==> config.mk <==
export PLATFORM = ihp-sg13g2
export DESIGN_NAME = pwm_bank
export DESIGN_NICKNAME = d
export VERILOG_FILES = /design/src/rtl/pwm_bank.sv
export SDC_FILE = /design/constraint.sdc
export NUM_CORES = 1
export LEC_CHECK = 0
export BUFFER_PORTS_ARGS = -buffer_cell sg13g2_buf_2
export CAP_MARGIN = 30
export CORE_MARGIN = 20
export CORE_UTILIZATION = 45
export DETAILED_ROUTE_END_ITERATION = 8
export REMOVE_ABC_BUFFERS = 1
export SLEW_MARGIN = 20
export SYNTH_ARGS = -nofsm -noshare
export SYNTH_HDL_FRONTEND = slang
export SYNTH_SLANG_ARGS = --single-unit
==> constraint.sdc <==
create_clock -name clk -period 2.3 [get_ports clk]
set_input_delay 0.46 -clock clk [delete_from_list [all_inputs] [get_ports clk]]
set_output_delay 0.46 -clock clk [all_outputs]
set_load 0.1 [all_outputs]
==> src/rtl/pwm_bank.sv <==
// pwm_bank: multi-channel edge/center-aligned PWM with a shared prescaler and counter.
// Duties are double-buffered and transfer to the active set when the counter enters 0.
module pwm_bank #(
  parameter int WIDTH = 8,
  parameter int CHANNELS = 4,
  parameter int PRESCALE_BITS = 4
) (
  input  logic                      clk,
  input  logic                      reset,
  input  logic                      enable,
  input  logic                      center_mode,
  input  logic [PRESCALE_BITS-1:0]  prescale,
  input  logic [CHANNELS*WIDTH-1:0] duty,
  input  logic [CHANNELS-1:0]       duty_load,
  output logic [CHANNELS-1:0]       pwm_out,
  output logic                      period_start
);
  localparam logic [WIDTH-1:0] MAX = '1;
  localparam logic [WIDTH-1:0] ONE = WIDTH'(1);
  logic [PRESCALE_BITS-1:0] psc;
  logic [WIDTH-1:0] cnt, cnt_nxt;
  logic [CHANNELS-1:0][WIDTH-1:0] shadow, active, act_nxt;
  logic [CHANNELS-1:0] pwm_nxt;
  logic run, mode, down, down_nxt, tick, bound;
  // The first enabled cycle after idle counts as a boundary so a fresh period starts there.
  always_comb begin
    tick = psc >= prescale;
    bound = !run || (tick && (mode ? down && cnt == ONE : cnt == MAX));
    cnt_nxt = bound ? '0 : !tick ? cnt : (mode && (down || cnt == MAX)) ? cnt - ONE : cnt + ONE;
    down_nxt = !bound && (down || (tick && mode && cnt == MAX));
    act_nxt = bound ? shadow : active;
    pwm_nxt = '0;
    for (int i = 0; i < CHANNELS; i++) pwm_nxt[i] = cnt_nxt < act_nxt[i];
  end
  always_ff @(posedge clk or posedge reset)
    if (reset) begin
      psc <= '0;
      cnt <= '0;
      down <= 1'b0;
      mode <= 1'b0;
      run <= 1'b0;
      shadow <= '0;
      active <= '0;
      pwm_out <= '0;
      period_start <= 1'b0;
    end else begin
      for (int i = 0; i < CHANNELS; i++)
        if (duty_load[i]) shadow[i] <= duty[i*WIDTH +: WIDTH];
      run <= enable;
      psc <= (!enable || bound || tick) ? '0 : psc + 1'b1;
      cnt <= enable ? cnt_nxt : '0;
      down <= enable && down_nxt;
      mode <= (!enable || bound) ? center_mode : mode;
      active <= enable ? act_nxt : shadow;
      pwm_out <= enable ? pwm_nxt : '0;
      period_start <= enable && bound;
    end
endmodule

Yosys cells after proc, flatten, opt, wreduce, memory -nomap -nowiden
Cells that the tools add are included.
{"block": "word_totals", "reg_bits": 84, "latch_bits": 0, "ramBits": 0, "mem_bits_ro": 0, "output_inout_bits": 5, "elab_cells": 50, "mem_count": 0}
{"block": "op_classes", "n_addsub": 3, "n_mul": 0, "div": 0, "magnitude_cmp": 5, "n_eq_ne": 2, "n_shift": 0, "mux": 9, "bitwise_logic": 0, "reduce_logical": 16}
{"operator": "$mux 32", "count": 2}
{"operator": "$lt 8x8->1", "count": 4}
{"operator": "$mux 8", "count": 4}
{"operator": "$add 8x1->8 const B", "count": 1}
{"operator": "$eq 8x1->1 const B", "count": 1}
{"operator": "$eq 8x8->1 const B", "count": 1}
{"operator": "$logic_and 1x1->1", "count": 8}
{"operator": "$mux 4", "count": 2}
{"operator": "$sub 8x1->8 const B", "count": 1}
{"operator": "$logic_or 1x1->1", "count": 5}
{"operator": "$add 4x1->4 const B", "count": 1}
{"operator": "$ge 4x4->1", "count": 1}
{"operator": "$logic_not 1->1", "count": 3}
{"operator": "$mux 1", "count": 1}

Depth between registers and ports, before layout
Gate-level depths: netlist of run 1.
{"block": "depth", "word_depth": 8, "mapped_depth": 13}

Least setup slack after synthesis of run 1
Ideal clock, no wire load.
{"block": "synth_path", "path_kind": "input to register", "startpoint": "in prescale[1]", "endpoint": "reg pwm_out[3]", "setup_time_ps": 138, "arrival_time_ps": 1629, "setup_slack_ps": 533, "cell_stages": 12, "path_cell_list": "nand2b_1 nand4_1 nand4_1 buf_4 buf_16 a21oi_2 xnor2_1 nor3_2 o21ai_1 o21ai_1 a21o_1 a221oi_1"}
{"block": "synth_via", "elab_chain_len": 6, "word_cells_on_any_way": 8, "classes_between": "order compare: 2; mux: 4; reduce/logical: 2"}
{"item": "from (decl)", "line_no": "12", "rtl": "input logic [PRESCALE_BITS-1:0] prescale,"}
{"item": "$ge 4x4->1 (*)", "line_no": "27", "rtl": "tick = psc >= prescale;"}
{"item": "$logic_and 1x1->1", "line_no": "28", "rtl": "bound = !run || (tick && (mode ? down && cnt == ONE : cnt == MAX));"}
{"item": "$logic_or 1x1->1", "line_no": "28"}
{"item": "$mux 8 / $mux 32 (equally long branches)", "line_no": "29, 31"}
{"item": "$lt 8x8->1 (*)", "line_no": "33", "rtl": "for (int i = 0; i < CHANNELS; i++) pwm_nxt[i] = cnt_nxt < act_nxt[i];"}
{"item": "$mux 4 (*)", "line_no": "55", "rtl": "pwm_out <= enable ? pwm_nxt : '0;"}
{"item": "to (signal assigned)", "line_no": "55"}
{"item": "to (decl)", "line_no": "15", "rtl": "output logic [CHANNELS-1:0] pwm_out,"}
Mark *: on every way between the ends. The rest lies on a longest branch, timed or not.
A chain may end at the register's enable or synchronous reset.

Worst setup path in the final report of run 1
{"block": "layout_path", "startpoint": "reg cnt[0]", "endpoint": "reg pwm_out[0]"}
{"block": "layout_via", "elab_chain_len": 8, "word_cells_on_any_way": 16, "classes_between": "add/sub: 2; order compare: 1; eq/ne: 2; mux: 6; reduce/logical: 5"}
{"item": "from (decl)", "line_no": "21", "rtl": "logic [WIDTH-1:0] cnt, cnt_nxt;"}
{"item": "from (signal assigned)", "line_no": "51", "rtl": "cnt <= enable ? cnt_nxt : '0;"}
{"item": "parallel branches: the longest is 6 deep, another holds $add 8x1->8"}
{"item": "$lt 8x8->1 (*)", "line_no": "33"}
{"item": "$mux 4 (*)", "line_no": "55"}
Mark *: on every way between the ends.

==> run metrics, run 1 <==
fin crit share=0.893; HP Class=primary input to flop; Crit Path Category=flop to flop; number of global-route vias before repair=3655; Max VDD drop=between 5000 and 6000 uV; final core occ=0.509; syn avg cell area=18.3 um2; minimum setup slack among reg-to-reg paths=0.25 ns; max-fanout violation count=1; number of I/O port buffers=between 40 and 50; Hold Startpoint=enable; via/cell ratio=6.54; Post-Place Cells=517; Final Skew=0.00698 ns; CORE AREA=17900 um2; Reg area=4120 um2; drt first-iter violations=219; Worst setup SP type=flop; Clock Pin Slew Worst Setup and Hold Paths=0.04 ns; total power=3.43 mW; Design Area, Final=roughly 9100 um2; routed vias=approximately 3600; total grt overflow=0; setup slack after placement=a little over 0.06 ns; yosys warns=1; critical path fanouts, max=8; Total GRT Usage=0.0690; Setup TNS Final=0 ns; Filler cells=between 1000 and 1500; HPWL after detailed placement=~12000 um; RR Startpoint=cnt[0]; first-pass GRT wire length=between 20000 and 25000 um; DR WL/cell=27.9 um; CTS resizes=0; Critical Path RT=2.49 ns; antenna violations before repair=0; Seq/Total Area, Yosys=0.496; Finished Layout Cells=around 550; WL Metal2=7940 um; hold-critical path depth=1; Crit. End Element=flop; P_leak=600 nW; unrepaired setup endpoints after global routing=no; WL Metal4=643 um; Die ar.=approximately 31000 um2; CTS tree=built; status=complete, but fails checks; clock buffer depth=2; drt pass-1 iters=4; PD cells=roughly 380 nW/um2; Worst EP arrival=2.24 ns; Post-synth top flop=dfrbpq_1; Max Cap Viol=0; initial core utilization=0.463; Metal3 WL post-DR=approximately 6700 um; synthesized cell area=about 8300 um2; failing checks=fanout limit; FP Rows=35; Setup Fix Bufs, Post-CTS=0; RR Endpoint=pwm_out[0]; Final WS setup=0.247 ns; Ports=49; #FFs+latches synth=84; clock period minus worst slack=2.05 ns; Synth Instances=454; CTS sink cnt=84; DRC=0; Post-CTS Hold Fix Bufs=0; worst-case reg-to-reg path depth=12; achievable frequency=between 0.4 and 0.5 GHz; Synth cell types=36; Cell Area, Placed=8660 um2; n_taps=0; routed wire length=15300 um; Hold Vio Cnt, Final=0; Nets=580; fin. max-slew vios=0; routability cong.=0.504; most frequent cells in the layout=dfrbpq_1, mux2_1, buf_2, buf_1, o21ai_1; Slew @ Worst Pin=roughly 0.39 ns; worst hold slack=roughly 0.24 ns; die width=176 um; area delta synth->final=9.96%; largest net degree at the start of global routing=17; CTS buffer count=17; hold worst-path end=run; most common cell after layout, fill and taps aside=dfrbpq_1; fraction of layout cells with a size suffix above 1=0.150; Worst-Skew Late Latency=0.34 ns; H-tree Lvls=4; final setup fails=0; area occupied by multi-input gates=3570 um2; Antenna Nets Post-Route=0; Max transition margin=0.845; Vert. Die Dim=176 um; CTS root buf=buf_4; n_diodes=0
==> Yosys cell counts (5+ instances only) <==
cell | instances | share of area
xnor2_1 | 6 | 0.011
nand4_1 | 14 | 0.018
nor3_1 | 15 | 0.016
buf_2 | 16 | 0.018
a21o_1 | 5 | 0.0077
nor2_1 | 32 | 0.028
nand3b_1 | 6 | 0.0092
dfrbpq_1 | 84 | 0.50
and3_1 | 5 | 0.0077
mux2_1 | 59 | 0.13
buf_1 | 8 | 0.0070
nand3_1 | 16 | 0.018
nand2b_1 | 8 | 0.0088
o21ai_1 | 39 | 0.043
a22oi_1 | 13 | 0.017
nand2_1 | 28 | 0.025
or2_1 | 6 | 0.0066
a21oi_1 | 23 | 0.025
nor2b_1 | 6 | 0.0066
a221oi_1 | 9 | 0.016
buf_4 | 8 | 0.014
inv_1 | 13 | 0.0085
and2_1 | 8 | 0.0088
==> worst max path at each step <==
| stage | startpoint | to | slack (ns) |
|---|---|---|---|
| finish | cnt[0] | pwm_out[0] | 0.25 |
| detailed placement | prescale[2] | pwm_out[0] | 0.06 |
| global placement | prescale[1] | pwm_out[2] | 0.16 |
| floorplan | prescale[1] | active[0] | -0.37 |
| CTS | cnt[0] | pwm_out[0] | 0.28 |
| global route | cnt[0] | pwm_out[0] | 0.12 |
==> cell families (layout without fill, tap and decap cells) <==
family | count (synthesis) | count (layout) | synth area share
and+or+nand+nor | 158 | 158 | 0.176
AOI/OAI and AO/OA | 92 | 92 | 0.114
DFF | 84 | 84 | 0.496
muxes | 59 | 59 | 0.129
buffers and inverters | 54 | 146 | 0.0724
xor gates and xnor gates | 7 | 7 | 0.0123
==> flip-flops by register name, indices dropped and copies added (netlist names) <==
name          cells
pwm_out           4
cnt               8
psc               4
mode              1
down              1
run               1
period_start      1
shadow           32
active           32
==> power breakdown <==
part / internal (mW) / switching, mW / total (mW)
Sequential: 2.12 / 0.0770 / 2.20
Combinational: 0.154 / 0.141 / 0.295
Clock: 0.540 / 0.391 / 0.931
Total: 2.82 / 0.609 / 3.43
==> final cells by class <==
| cell class | instances | share of cell area |
|---|---|---|
| clock inverters | 12 | 0.00717 |
| repair buffers | 101 | 0.0957 |
| clock buffers | 17 | 0.0430 |
| inverters | 16 | 0.0105 |
| multi-input cells | 316 | 0.392 |
| flip-flops and latches | 84 | 0.451 |
==> critical path: stages, from the launching register on <==
cell and delay [ns]:
dfrbpq_1 0.25, buf_1 0.13, nand4_1 0.21, nor3_1 0.21, nor2b_1 0.10, a22oi_1 0.09, o21ai_1 0.23, buf_8 0.15
or2_1 0.11, nand4_1 0.05, nand4_1 0.12, a21o_1 0.13, a221oi_1 0.12
==> layer usage <==
| metal | GRT usage | share of wire |
|---|---|---|
| Metal5 | 0 | 0 |
| Metal4 | 0.00191 | 0.042 |
| Metal3 | 0.107 | 0.44 |
| Metal2 | 0.175 | 0.52 |
Power figures use the tool's default switching activity.
==> run 2: changes to the inputs <==
--- a/config.mk
+++ b/config.mk
@@ -6,9 +6,8 @@
 export NUM_CORES = 1
 export LEC_CHECK = 0
 export BUFFER_PORTS_ARGS = -buffer_cell sg13g2_buf_2
-export CAP_MARGIN = 30
 export CORE_MARGIN = 20
-export CORE_UTILIZATION = 45
+export CORE_UTILIZATION = 35
 export DETAILED_ROUTE_END_ITERATION = 8
 export REMOVE_ABC_BUFFERS = 1
 export SLEW_MARGIN = 20
==> run 2 against run 1 <==
Compared with the run above: the run still ends with fanout limit unresolved; design area is 3.2% higher; first-iteration DRC count is 31% higher; die area is 22% higher; combinational power is 2% lower; largest cell class unchanged; total power is 17% higher; sequential power hardly changed; utilization is 10 points lower; clock skew is 0.0038 ns higher; global-route usage is 1.2 points lower; worst hold slack better by 0.038 ns; sequential cell count stayed put.
==> run metrics, run 2 (synthesis results as in run 1) <==
Finished Layout Cells=541 (was 546); HP Class=primary input to flop (unchanged); Total GRT Usage=0.0574 (was 0.0690); fin crit share=0.876 (was 0.893); Cell Area, Placed=8590 um2 (was 8660 um2); initial core utilization=0.357 (was 0.463); Critical Path RT=2.46 ns (was 2.49 ns); Final Skew=0.0107 ns (was 0.00698 ns); first-pass GRT wire length=24600 um (was 24200 um); Nets=575 (was 580); antenna violations before repair=0 (unchanged); total power=4.02 mW (was 3.43 mW); most common cell after layout, fill and taps aside=dfrbpq_1 (unchanged); routed wire length=15300 um (about the same); FP Rows=40 (was 35); area delta synth->final=13.5% (was 9.96%); Crit. End Element=flop (unchanged); die width=194 um (was 176 um); Worst-Skew Late Latency=0.30 ns (was 0.34 ns); Filler cells=1424 (was 1019); CTS sink cnt=84 (unchanged); Hold Startpoint=enable (unchanged); routability cong.=0.507 (was 0.504); failing checks=fanout limit (unchanged); Hold Vio Cnt, Final=0 (unchanged); minimum setup slack among reg-to-reg paths=0.28 ns (was 0.25 ns); max-fanout violation count=1 (unchanged); Setup Fix Bufs, Post-CTS=0 (unchanged); fraction of layout cells with a size suffix above 1=0.146 (was 0.150); number of I/O port buffers=48 (unchanged); RR Startpoint=cnt[0] (unchanged); critical path fanouts, max=8 (unchanged); worst setup path endpoint=pwm_out[3] (was pwm_out[0]); DR WL/cell=28.3 um (was 27.9 um); Post-CTS Hold Fix Bufs=0 (unchanged); unrepaired setup endpoints after global routing=no (unchanged); Slew @ Worst Pin=0.304 ns (was 0.388 ns); worst-case reg-to-reg path depth=12 (unchanged); Ports=49 (unchanged); CTS resizes=0 (unchanged); CTS tree=built (unchanged); Max Cap Viol=0 (unchanged); clock period minus worst slack=2.02 ns (was 2.05 ns); Clock Pin Slew Worst Setup and Hold Paths=0.03 ns (was 0.04 ns); drt first-iter violations=287 (was 219); final core occ=0.405 (was 0.509); via/cell ratio=6.76 (was 6.54); status=complete, but fails checks (unchanged); largest net degree at the start of global routing=17 (unchanged); most frequent cells in the layout=dfrbpq_1, mux2_1, buf_2, buf_1, o21ai_1 (unchanged); drt pass-1 iters=4 (unchanged); P_leak=921 nW (was 600 nW); clock buffer depth=2 (unchanged); Vert. Die Dim=194 um (was 176 um); achievable frequency=0.496 GHz (was 0.487 GHz); CTS buffer count=17 (unchanged); Die ar.=37600 um2 (was 30900 um2); PD cells=427 nW/um2 (was 376 nW/um2); number of global-route vias before repair=3774 (was 3655); Crit Path Category=flop to flop (unchanged); HPWL after detailed placement=11900 um (was 11700 um); routed vias=3655 (was 3569); WL Metal2=7780 um (was 7940 um); total grt overflow=0 (unchanged); fin. max-slew vios=0 (unchanged); CTS root buf=buf_8 (was buf_4); Max transition margin=0.879 (was 0.845); Post-Place Cells=512 (was 517); DRC=0 (unchanged); Design Area, Final=9410 um2 (was 9120 um2); largest registers=active x32, shadow x32, cnt x8 (unchanged); final setup fails=0 (unchanged); crit path from=cnt[0] (unchanged); n_diodes=0 (unchanged); n_taps=0 (unchanged); Worst EP arrival=2.18 ns (was 2.24 ns); CORE AREA=23200 um2 (was 17900 um2); Worst setup SP type=flop (unchanged); Metal3 WL post-DR=6820 um (was 6670 um); H-tree Lvls=4 (unchanged); Max VDD drop=5450 uV (was 5320 uV); WL Metal4=730 um (was 643 um); RR Endpoint=pwm_out[3] (was pwm_out[0]); Antenna Nets Post-Route=0 (unchanged)
[run 2: cell types whose count changed in the layout (fill, tap and decap cells not counted), sizes merged]
cell	previous run	this run
buf	118	113
[run 2: final cells by class]
cell class	instances	area (um2)	share of cell area
Clock buffer	17	749	0.0797
Clock inverter	12	65.3	0.00694
Inverter	16	96.2	0.0102
Multi-Input combinational cell	316	3570	0.380
Sequential cell	84	4120	0.438
Timing Repair Buffer	96	806	0.0856
[run 2: worst min path at each step]
stage / slack, ns / endpoint / depth (start not counted)
final: 0.28 / run / 1
after global placement: 0.29 / active[12] / 2
after detailed placement: 0.30 / active[12] / 2
after CTS: 0.27 / run / 1
after global routing: 0.26 / run / 1
after floorplan: 0.27 / active[12] / 2
[run 2: worst max-delay path, stage by stage, from the launching register on]
cell,delay [ns]
dfrbpq_1,0.25
buf_2,0.16
nand4_1,0.19
o21ai_1,0.16
buf_1,0.18
nand4_1,0.14
o21ai_1,0.07
a22oi_1,0.09
buf_2,0.15
a22oi_1,0.10
nand3_1,0.12
a221oi_1,0.15
a221oi_1,0.11
[run 2: through the flow]
stage / hold slack, ns / worst slack (ns) / setup TNS (ns)
4_1_cts: 0.271 / 0.302 / 0
5_1_grt: 0.257 / 0.131 / 0
6_report: 0.283 / 0.285 / 0
2_1_floorplan: 0.271 / -0.372 / -15.47
3_5_place_dp: 0.297 / 0.0841 / 0
3_3_place_gp: 0.295 / 0.158 / 0
[run 2: layer usage]
| layer | vias to the layer above | global-route usage | share of wire |
|---|---|---|---|
| Metal1 | 1857 | - | - |
| Metal2 | 1669 | 0.139 | 0.51 |
| Metal3 | 129 | 0.0933 | 0.44 |
| Metal4 | 0 | 0.00240 | 0.048 |
| Metal5 | - | 0 | 0 |
[run 2: where the power goes]
| part | switching, mW | internal [mW] |
|---|---|---|
| Clock | 0.464 | 1.06 |
| Sequential | 0.0792 | 2.13 |
| Combinational | 0.142 | 0.149 |
==> run 3: changes to the inputs <==
--- a/config.mk
+++ b/config.mk
@@ -7,8 +7,9 @@
 export LEC_CHECK = 0
 export BUFFER_PORTS_ARGS = -buffer_cell sg13g2_buf_2
 export CORE_MARGIN = 20
-export CORE_UTILIZATION = 35
+export CORE_UTILIZATION = 53
 export DETAILED_ROUTE_END_ITERATION = 8
+export PLACE_DENSITY = 0.75
 export REMOVE_ABC_BUFFERS = 1
 export SLEW_MARGIN = 20
 export SYNTH_ARGS = -nofsm -noshare
==> run 3 against run 2 <==
Compared with the run above: the run still ends with fanout limit unresolved; total power down 15%; sequential cell count unchanged; clock skew down 0.0073 ns; utilization up 19 points; first-iteration DRC count down 13%; fmax up 2.0%; critical endpoint is now pwm_out[1]; worst setup slack better by 0.039 ns; clock power down 40%; critical path type unchanged.
==> run metrics, run 3 (synthesis results as in run 1) <==
status=complete, but fails checks (unchanged); failing checks=fanout limit (unchanged); CTS root buf=buf_4 (was buf_8); initial core utilization=0.549 (was 0.357); final setup fails=0 (unchanged); number of global-route vias before repair=3684 (was 3774); Critical Path RT=2.50 ns (was 2.46 ns); PD cells=377 nW/um2 (was 427 nW/um2); fraction of layout cells with a size suffix above 1=0.148 (was 0.146); antenna violations before repair=0 (unchanged); largest net degree at the start of global routing=17 (unchanged); Die ar.=27200 um2 (was 37600 um2); CTS buffer count=17 (unchanged); Max Cap Viol=0 (unchanged); Crit Path Category=flop to flop (unchanged); HP Class=primary input to flop (unchanged); fin crit share=0.859 (was 0.876); DR WL/cell=26.9 um (was 28.3 um); FP Rows=32 (was 40); Ports=49 (unchanged); first-pass GRT wire length=23400 um (was 24600 um); Hold Startpoint=enable (unchanged); drt first-iter violations=251 (was 287); clock period minus worst slack=1.98 ns (was 2.02 ns); total grt overflow=0 (unchanged); Setup Fix Bufs, Post-CTS=0 (unchanged); worst-case reg-to-reg path depth=11 (was 12); Nets=576 (was 575); max-fanout violation count=1 (unchanged); most frequent cells in the layout=dfrbpq_1, mux2_1, buf_2, buf_1, o21ai_1 (unchanged); RR Endpoint=pwm_out[1] (was pwm_out[3]); CTS tree=built (unchanged); Clock Pin Slew Worst Setup and Hold Paths=0.04 ns (was 0.03 ns); die width=165 um (was 194 um); number of I/O port buffers=48 (unchanged); most common cell after layout, fill and taps aside=dfrbpq_1 (unchanged); n_taps=0 (unchanged); CTS sink cnt=84 (unchanged); Filler cells=786 (was 1424); Post-CTS Hold Fix Bufs=0 (unchanged); Max transition margin=0.845 (was 0.879); HPWL after detailed placement=11300 um (was 11900 um); routability cong.=0.503 (was 0.507); Antenna Nets Post-Route=0 (unchanged); Design Area, Final=9060 um2 (was 9410 um2); drt pass-1 iters=4 (unchanged); Finished Layout Cells=542 (was 541); minimum setup slack among reg-to-reg paths=0.32 ns (was 0.28 ns); Worst EP arrival=2.18 ns (about the same); routed wire length=14600 um (was 15300 um); hold worst-path end=run (unchanged); area delta synth->final=9.26% (was 13.5%); Slew @ Worst Pin=0.388 ns (was 0.304 ns); CTS resizes=0 (unchanged); critical path fanouts, max=8 (unchanged); H-tree Lvls=4 (unchanged); Worst-Skew Late Latency=0.33 ns (was 0.30 ns); fin. max-slew vios=0 (unchanged); Max VDD drop=3930 uV (was 5450 uV); achievable frequency=0.506 GHz (was 0.496 GHz); Hold Vio Cnt, Final=0 (unchanged); RR Startpoint=cnt[1] (was cnt[0]); Cell Area, Placed=8600 um2 (was 8590 um2); clock buffer depth=2 (unchanged); n_diodes=0 (unchanged); DRC=0 (unchanged); CORE AREA=15100 um2 (was 23200 um2); Final Skew=0.00347 ns (was 0.0107 ns); routed vias=3607 (was 3655); largest registers=active x32, shadow x32, cnt x8 (unchanged); Total GRT Usage=0.0749 (was 0.0574); unrepaired setup endpoints after global routing=no (unchanged); Vert. Die Dim=165 um (was 194 um); P_leak=432 nW (was 921 nW); Worst setup SP type=flop (unchanged); Crit. End Element=flop (unchanged); via/cell ratio=6.65 (was 6.76); Post-Place Cells=513 (was 512); hold-critical path depth=1 (unchanged)
==> run 3: cell count changes in the layout (fill, tap and decap cells not counted), sizes merged <==
cell | previous run | this run
buf | 113 | 114
==> run 3: metrics by stage <==
stage | worst slack, ns | total power, mW | util | TNS (ns) | hold slack (ns)
after floorplan | -0.372 | 2.41 | - | -15.47 | 0.271
after global placement | 0.276 | 2.50 | 0.570 | 0 | 0.293
after detailed placement | 0.185 | 2.51 | 0.570 | 0 | 0.298
after CTS | 0.347 | 3.43 | 0.600 | 0 | 0.244
after global routing | 0.156 | 3.52 | 0.600 | 0 | 0.231
final | 0.323 | 3.41 | 0.600 | 0 | 0.249
==> run 3: cell type report <==
class | instances | area (um2) | share of cell area
flip-flops and latches | 84 | 4120 | 0.454
repair buffers | 97 | 815 | 0.0899
inverters | 16 | 96.2 | 0.0106
clock inverters | 12 | 65.3 | 0.00721
clock buffers | 17 | 392 | 0.0433
multi-input cells | 316 | 3570 | 0.395
==> run 3: power by group <==
group	internal [mW]	switching (mW)
clock network	0.540	0.378
registers	2.12	0.0784
logic	0.151	0.141
total	2.81	0.597
==> run 3: how the worst max path moves through the flow <==
stage | cells past startpoint | endpoint | startpoint
final | 11 | pwm_out[1] | cnt[1]
after CTS | 10 | pwm_out[0] | cnt[1]
after floorplan | 6 | active[0] | prescale[1]
after global placement | 13 | pwm_out[1] | prescale[1]
after detailed placement | 13 | pwm_out[1] | prescale[1]
after global routing | 11 | pwm_out[1] | cnt[1]
==> run 3: critical path, cell delays in order, from the launching register on <==
cell and delay (ns):
dfrbpq_1 0.28, nand4_1 0.21, o21ai_1 0.28, buf_1 0.16, nand3_1 0.09, o21ai_1 0.06
a22oi_1 0.23, buf_1 0.19, a22oi_1 0.11, nand3_1 0.10, nand2_1 0.05, a221oi_1 0.07
==> run 3: layer usage <==
layer	vias up	track usage	wire, um
Metal5	-	0	28
Metal4	2	0	606
Metal3	129	0.111	6100
Metal2	1619	0.199	7870
Metal1	1857	-	-
